### config.mk
export PLATFORM = ihp-sg13g2
export DESIGN_NAME = pkt_wr_buf_flat
export DESIGN_NICKNAME = d
export VERILOG_FILES = /design/src/rtl/pkt_wr_buf_pkg.sv /design/src/rtl/pkt_wr_buf_if.sv /design/src/rtl/pkt_dpram.sv /design/src/rtl/pkt_wr_buf.sv /design/src/flat_wrapper.sv
export SDC_FILE = /design/constraint.sdc
export NUM_CORES = 2
export LEC_CHECK = 0
export BUFFER_PORTS_ARGS = -buffer_cell sg13g2_buf_4
export CAP_MARGIN = 25
export CELL_PAD_IN_SITES_DETAIL_PLACEMENT = 0
export CELL_PAD_IN_SITES_GLOBAL_PLACEMENT = 1
export CORE_UTILIZATION = 35
export CTS_CLUSTER_DIAMETER = 200
export DETAILED_ROUTE_END_ITERATION = 16
export GPL_ROUTABILITY_DRIVEN = 0
export GPL_TIMING_DRIVEN = 0
export MAX_ROUTING_LAYER = Metal4
export PLACE_DENSITY = 0.66
export SYNTH_ARGS = -nofsm -noshare
export SYNTH_HDL_FRONTEND = slang
export SYNTH_SLANG_ARGS = --single-unit
### constraint.sdc
create_clock -name clk -period 1.7 [get_ports clk]
set_input_delay 0.085 -clock clk [delete_from_list [all_inputs] [get_ports clk]]
set_output_delay 0.085 -clock clk [all_outputs]
set_load 0.02 [all_outputs]
### src/rtl/pkt_wr_buf_pkg.sv
// Shared constants, FSM state encoding and the checksum-clear helper
// for the packet write buffer.
package pkt_wr_buf_pkg;

    localparam int DATA_WIDTH = 32;
    localparam int ADDR_WIDTH = 8;
    localparam int DEPTH      = 64;
    localparam int PTR_W      = 6;
    localparam int LEN_W      = 7;
    localparam int CSUM_WORD  = 6;
    localparam int CSUM_LSB   = 16;

    localparam logic                  RST_ENABLED = 1'b0;
    localparam logic [DATA_WIDTH-1:0] ZERO_WORD   = '0;
    localparam logic [15:0]           ZERO_HALF   = '0;

    typedef enum logic [1:0] {
        PKTW_IDLE = 2'd0,
        PKTW_RECV = 2'd1,
        PKTW_HOLD = 2'd2,
        PKTW_DROP = 2'd3
    } pktw_state_t;

    function automatic logic [DATA_WIDTH-1:0] clear_csum(input logic [DATA_WIDTH-1:0] word);
        logic [DATA_WIDTH-1:0] r_word;
        r_word                   = word;
        r_word[CSUM_LSB +: 16]   = ZERO_HALF;
        return r_word;
    endfunction

endpackage

### src/rtl/pkt_wr_buf_if.sv
// Valid/ready word stream feeding the packet write buffer.
interface pkt_wr_buf_if;
    import pkt_wr_buf_pkg::*;

    logic                  in_valid;
    logic                  in_ready;
    logic [DATA_WIDTH-1:0] in_data;
    logic                  in_last;

    modport master (output in_valid, output in_data, output in_last, input in_ready);
    modport slave  (input in_valid, input in_data, input in_last, output in_ready);

endinterface

### src/rtl/pkt_dpram.sv
// 1-write/1-read packet memory; registered read returns old data when
// the same word is written in the same cycle.
module pkt_dpram
    import pkt_wr_buf_pkg::*;
(
    input  logic                  clk,
    input  logic                  rst,
    input  logic                  i_we,
    input  logic [PTR_W-1:0]      i_waddr,
    input  logic [DATA_WIDTH-1:0] i_wdata,
    input  logic [PTR_W-1:0]      i_raddr,
    output logic [DATA_WIDTH-1:0] o_rdata
);

    logic [DATA_WIDTH-1:0] r_mem [DEPTH];
    logic [DATA_WIDTH-1:0] r_rdata;

    // Storage is never reset so it can map onto a RAM macro.
    always_ff @(posedge clk) begin
        if (i_we) begin
            r_mem[i_waddr] <= i_wdata;
        end
    end

    always_ff @(posedge clk) begin
        if (rst == RST_ENABLED) begin
            r_rdata <= ZERO_WORD;
        end else begin
            r_rdata <= r_mem[i_raddr];
        end
    end

    assign o_rdata = r_rdata;

endmodule

### src/rtl/pkt_wr_buf.sv
// Packet write buffer: stores one packet of up to DEPTH words, clears the
// checksum field on the way in and holds the packet until released.
//
//   state | meaning
//   IDLE  | empty, waiting for word 0
//   RECV  | storing words 1..DEPTH-1
//   HOLD  | packet stored, reader owns the buffer until i_release
//   DROP  | packet too long, swallowing words until in_last
module pkt_wr_buf
    import pkt_wr_buf_pkg::*;
(
    input  logic                  clk,
    input  logic                  rst,
    pkt_wr_buf_if.slave           s_in,
    input  logic                  i_release,
    output logic                  o_pkt_done,
    output logic                  o_pkt_err,
    output logic [LEN_W-1:0]      o_pkt_len,
    output logic                  o_busy,
    input  logic [ADDR_WIDTH-1:0] i_addr,
    output logic [DATA_WIDTH-1:0] o_data
);

    pktw_state_t           r_state;
    pktw_state_t           w_state_nxt;
    logic [PTR_W-1:0]      r_wr_ptr;
    logic [PTR_W-1:0]      w_wr_ptr_nxt;
    logic [LEN_W-1:0]      r_pkt_len;
    logic [LEN_W-1:0]      w_pkt_len_nxt;
    logic                  r_in_ready;
    logic                  r_pkt_done;
    logic                  r_pkt_err;
    logic                  w_xfer;
    logic                  w_we;
    logic [PTR_W-1:0]      w_waddr;
    logic [DATA_WIDTH-1:0] w_wdata;
    logic                  w_busy;
    logic                  w_addr_unused;

    assign w_xfer = s_in.in_valid & r_in_ready;

    always_ff @(posedge clk) begin
        if (rst == RST_ENABLED) begin
            r_state    <= PKTW_IDLE;
            r_wr_ptr   <= '0;
            r_pkt_len  <= '0;
            r_in_ready <= 1'b0;
            r_pkt_done <= 1'b0;
            r_pkt_err  <= 1'b0;
        end else begin
            r_state    <= w_state_nxt;
            r_wr_ptr   <= w_wr_ptr_nxt;
            r_pkt_len  <= w_pkt_len_nxt;
            r_in_ready <= (w_state_nxt != PKTW_HOLD);
            r_pkt_done <= (w_state_nxt == PKTW_HOLD) && (r_state != PKTW_HOLD);
            r_pkt_err  <= (r_state == PKTW_DROP) && (w_state_nxt == PKTW_IDLE);
        end
    end

    always_comb begin
        w_state_nxt   = r_state;
        w_wr_ptr_nxt  = r_wr_ptr;
        w_pkt_len_nxt = r_pkt_len;
        case (r_state)
            PKTW_IDLE: begin
                if (w_xfer) begin
                    w_wr_ptr_nxt = PTR_W'(1);
                    if (s_in.in_last) begin
                        w_state_nxt   = PKTW_HOLD;
                        w_pkt_len_nxt = LEN_W'(1);
                    end else begin
                        w_state_nxt = PKTW_RECV;
                    end
                end
            end
            PKTW_RECV: begin
                if (w_xfer) begin
                    w_wr_ptr_nxt = r_wr_ptr + PTR_W'(1);
                    if (s_in.in_last) begin
                        w_state_nxt   = PKTW_HOLD;
                        w_pkt_len_nxt = {1'b0, r_wr_ptr} + LEN_W'(1);
                    end else if (r_wr_ptr == PTR_W'(DEPTH - 1)) begin
                        w_state_nxt = PKTW_DROP;
                    end
                end
            end
            PKTW_HOLD: begin
                if (i_release) begin
                    w_state_nxt  = PKTW_IDLE;
                    w_wr_ptr_nxt = '0;
                end
            end
            PKTW_DROP: begin
                if (w_xfer && s_in.in_last) begin
                    w_state_nxt  = PKTW_IDLE;
                    w_wr_ptr_nxt = '0;
                end
            end
            default: begin
                w_state_nxt  = PKTW_IDLE;
                w_wr_ptr_nxt = '0;
            end
        endcase
    end

    always_comb begin
        w_busy  = (r_state == PKTW_RECV) || (r_state == PKTW_HOLD);
        w_we    = w_xfer && ((r_state == PKTW_IDLE) || (r_state == PKTW_RECV));
        w_waddr = (r_state == PKTW_IDLE) ? '0 : r_wr_ptr;
        w_wdata = s_in.in_data;
        if (w_waddr == PTR_W'(CSUM_WORD)) begin
            w_wdata = clear_csum(s_in.in_data);
        end
    end

    pkt_dpram u_dpram (
        .clk     (clk),
        .rst     (rst),
        .i_we    (w_we),
        .i_waddr (w_waddr),
        .i_wdata (w_wdata),
        .i_raddr (i_addr[2 +: PTR_W]),
        .o_rdata (o_data)
    );

    // Byte lanes within a word are not addressable on the read port.
    assign w_addr_unused = ^i_addr[1:0];

    assign s_in.in_ready = r_in_ready;
    assign o_pkt_done    = r_pkt_done;
    assign o_pkt_err     = r_pkt_err;
    assign o_pkt_len     = r_pkt_len;
    assign o_busy        = w_busy;

endmodule

### src/flat_wrapper.sv
// flat-port wrapper written by rule: the top's interface ports become plain ports
module pkt_wr_buf_flat import pkt_wr_buf_pkg::*;
  (clk, rst, i_release, o_pkt_done, o_pkt_err, o_pkt_len, o_busy, i_addr, o_data, s_in_in_valid, s_in_in_data, s_in_in_last, s_in_in_ready);
  pkt_wr_buf_if s_in_i ();
  input  logic clk;
  input  logic rst;
  input  logic i_release;
  output logic o_pkt_done;
  output logic o_pkt_err;
  output logic [LEN_W-1:0] o_pkt_len;
  output logic o_busy;
  input  logic [ADDR_WIDTH-1:0] i_addr;
  output logic [DATA_WIDTH-1:0] o_data;
  input wire logic [$bits(s_in_i.in_valid)-1:0] s_in_in_valid;
  input wire logic [$bits(s_in_i.in_data)-1:0] s_in_in_data;
  input wire logic [$bits(s_in_i.in_last)-1:0] s_in_in_last;
  output wire logic [$bits(s_in_i.in_ready)-1:0] s_in_in_ready;
  assign s_in_i.in_valid = s_in_in_valid;
  assign s_in_i.in_data = s_in_in_data;
  assign s_in_i.in_last = s_in_in_last;
  assign s_in_in_ready = s_in_i.in_ready;
  pkt_wr_buf u_core (.clk(clk), .rst(rst), .s_in(s_in_i), .i_release(i_release), .o_pkt_done(o_pkt_done), .o_pkt_err(o_pkt_err), .o_pkt_len(o_pkt_len), .o_busy(o_busy), .i_addr(i_addr), .o_data(o_data));
endmodule
==> flow_summary.toml <==
[outcome]
outcome = "complete, but fails checks"
violations = "negative setup slack"

[worst_setup_path]
cp-end-kind = "flip-flop"
cpMostUsedCell = "buf_4"
worstSetupStartpointType = "primary input"
arrival_ps = 2550
cpPeakStageDelay_ps = 980
cp_max_fo = 8
crit_required_ps = 1770
path_cells = "buf_4 -> nor2b_1 -> buf_4 -> buf_4 -> buf_8 -> buf_4 -> buf_8 -> a22oi_1 -> a221oi_1"
crit_type = "in2reg"
cp_slowest_cell = "a221oi_1"

[placed_design]
placed_cells = 10230
portBuffers = 62
dp_slack_ps = -3857
dpl.hpwl_um = 567400

[detailed_routing]
wl_per_cell_um = 64.85
antenna_left = 0
vias = 75770
dr.pass1.iters = 5
drt_wl_total_um = 704100
vias_per_cell = 6.979
wl_metal3_um = 333100
wl_metal2_um = 318100
drcViolationCount = 0
wl_metal4_um = 52860
drtIter0Drc = 8373

[logic_synthesis]
synth_cells = 7274
yosysTopAreaCell = "dfrbpq_1"
synth_commonest_cells = "2098 x dfrbpq_1, 1136 x o21ai_1, 1096 x nand2_1"
synth_xor_area_frac = 0.0003969
ys_ff_latch = 2098
synthMuxAreaShare = 0.2228
synth_compound_area_frac = 0.06342
seq_area_frac_synth = 0.5621
synth_comb_area_leader = "multiplexers"
synth_top_area_share = 0.5621
synthesis.area_um2 = 182900
synth.avg_cell_area_um2 = 25.14
ys.flop_type = "dfrbpq_1"
yosysWarnings = 1
synthDistinctLibCells = 35
synth_simple_gate_area_frac = 0.06088
synth_most_common_cell = "dfrbpq_1"
synthTopCellsByArea = "dfrbpq_1 56%, mux4_1 12%, mux2_1 11%"

[clocking]
clk_latency_ps = 450
cts_tree = "built"
htree_levels = 6
cts_sinks = 2098
cts_buffers = 336
clockBufferDepth = 4
cts-root-buf = "buf_16"
clk_pin_slew_ps = 30

[sta]
setup_viol = 1908
period_minus_slack_ps = 2478
finalClockSkew_ps = 15.03
finalWorstSetupSlack_ps = -777.7
worst_slew_pin_slew_ps = 1176
grt_setup_unrepaired = "yes"
drv_slew = 0
slew_headroom = 0.5310
fmax_ghz = 0.4036
tns_ps = -508080
drv_fanout = 0
finalCritPeriodShare = 1.457
hold_viol_final = 0

[pwr]
peakVddDrop_mv = 18.33
p_leak_nw = 19650
powerDensity_nw_per_um2 = 530.2
total_power_w = 0.1264

[floorplan]
start_util = 0.3524
nWellTaps = 0
die_area_um2 = 574300
die_w_um = 757.8
io_pins = 88
num_rows = 190
core_area_um2 = 518800
die_h_um = 757.8

[cells_and_area]
nNetsFinal = 10850
areaGrowthSynthToFinish_pct = 30.33
finish.utilization = 0.4593
layout-drive-gt1-share = 0.1749
fin_cells = 10860

[global_route]
grt_max_degree = 9
grt_overflow_total = 0
antenna_found_initial = 25
grt_pass1_vias = 73150
grt_pass1_wl_um = 891800
grt_use_total = 0.2089

[flow_run]
maxCapViolCount = 0

[hold_path]
min_path_type = "in2reg"
layout by cell type (no fill, tap or decap), types with 10 or more instances in the layout:
cell type      instances
a21oi_1               35
a221oi_1              17
a22oi_1               53
and2_1                19
buf_1                493
buf_16               769
buf_2                207
buf_4                407
buf_8                403
dfrbpq_1            2093
dlygate4sd3_1         37
inv_1                 10
mux2_1              1059
mux4_1               564
nand2_1             1072
nand2_2               59
nand2b_1             117
nand3_1               39
nor2_1                42
nor2_2                15
nor2b_1               26
nor3_1                13
o21ai_1             1136
tiehi               2098
critical path: cells and delay by family:
kind / cells / cell delay [ps]
and+or+nand+nor: 1 / 130
AOI/OAI and AO/OA: 2 / 1190
buffers and inverters: 6 / 1100
metal layers:
metal   vias up  global-route usage  part of all wire
Metal1    33290                   -                 -
Metal4        0             0.01350             0.075
Metal5        -                   -                 0
Metal2    38620              0.3402              0.45
Metal3     3865              0.2611              0.47
where the power goes:
group          switching (W)  total [W]  internal, W
registers           0.000151     0.0675       0.0674
logic                0.00478    0.00872      0.00395
clock network         0.0171     0.0501       0.0330
total                 0.0220      0.126        0.104
state kept, by name, indices dropped and copies added, names as in the netlist:
| signal | count |
|---|---|
| u_core.s_in.in_ready | 1 |
| u_core.r_state | 2 |
| u_core.o_pkt_err | 1 |
| u_core.u_dpram.o_rdata | 32 |
| u_core.o_pkt_done | 1 |
| u_core.u_dpram.r_mem | 2048 |
| u_core.o_pkt_len | 7 |
| u_core.r_wr_ptr | 6 |
cell type report:
class / count / area [um2]
Clock buffer: 386 / 17510
Multi-Input combinational cell: 4324 / 63790
Fill cell: 28450 / 280500
Buffer: 819 / 18300
Clock inverter: 1 / 5.443
Sequential cell: 2098 / 102800
Tie cell: 2098 / 15230
Timing Repair Buffer: 1111 / 20540
Inverter: 15 / 117.9
Antenna cell: 5 / 27.22
repair_timing:
action	4_1_cts	5_1_grt
pin swaps	286	141
setup buffers	189	67
hold buffers	36	1
endpoints found under the setup margin	2022	1962
gates resized for setup	1309	243
endpoints found under the hold margin	134	1
path summary, 6_finish.rpt:
check                           cells past startpoint                                    end                                   start  slack, ps
worst max-delay path                                9  u_core.u_dpram.o_rdata[15]$_SDFF_PN0_                               i_addr[6]       -780
worst min-delay path                                5  u_core.u_dpram.r_mem[0][31]$_DFFE_PP_                        s_in_in_data[31]        180
worst min register to register                      1  u_core.u_dpram.r_mem[6][23]$_DFFE_PP_   u_core.u_dpram.r_mem[6][23]$_DFFE_PP_        270
worst max register to register                      5  u_core.u_dpram.o_rdata[15]$_SDFF_PN0_  u_core.u_dpram.r_mem[15][15]$_DFFE_PP_       -540
cells by family after synthesis:
group / Yosys count
AO/OA/AOI/OAI: 1255
XOR/XNOR: 5
buffers and inverters: 851
flip-flops: 2098
multiplexers: 1625
other: 1
AND/OR/NAND/NOR: 1439
through the flow:
stage / cell area [um2] / hold slack [ps]
floorplan: 198100 / 254.3
global route: 238300 / 39.28
finish: 238300 / 175.5
detailed placement: 205900 / 267.5
CTS: 235800 / 26.61
global placement: 199000 / 264.9
Note: power is estimated with default switching activity, not from simulation.
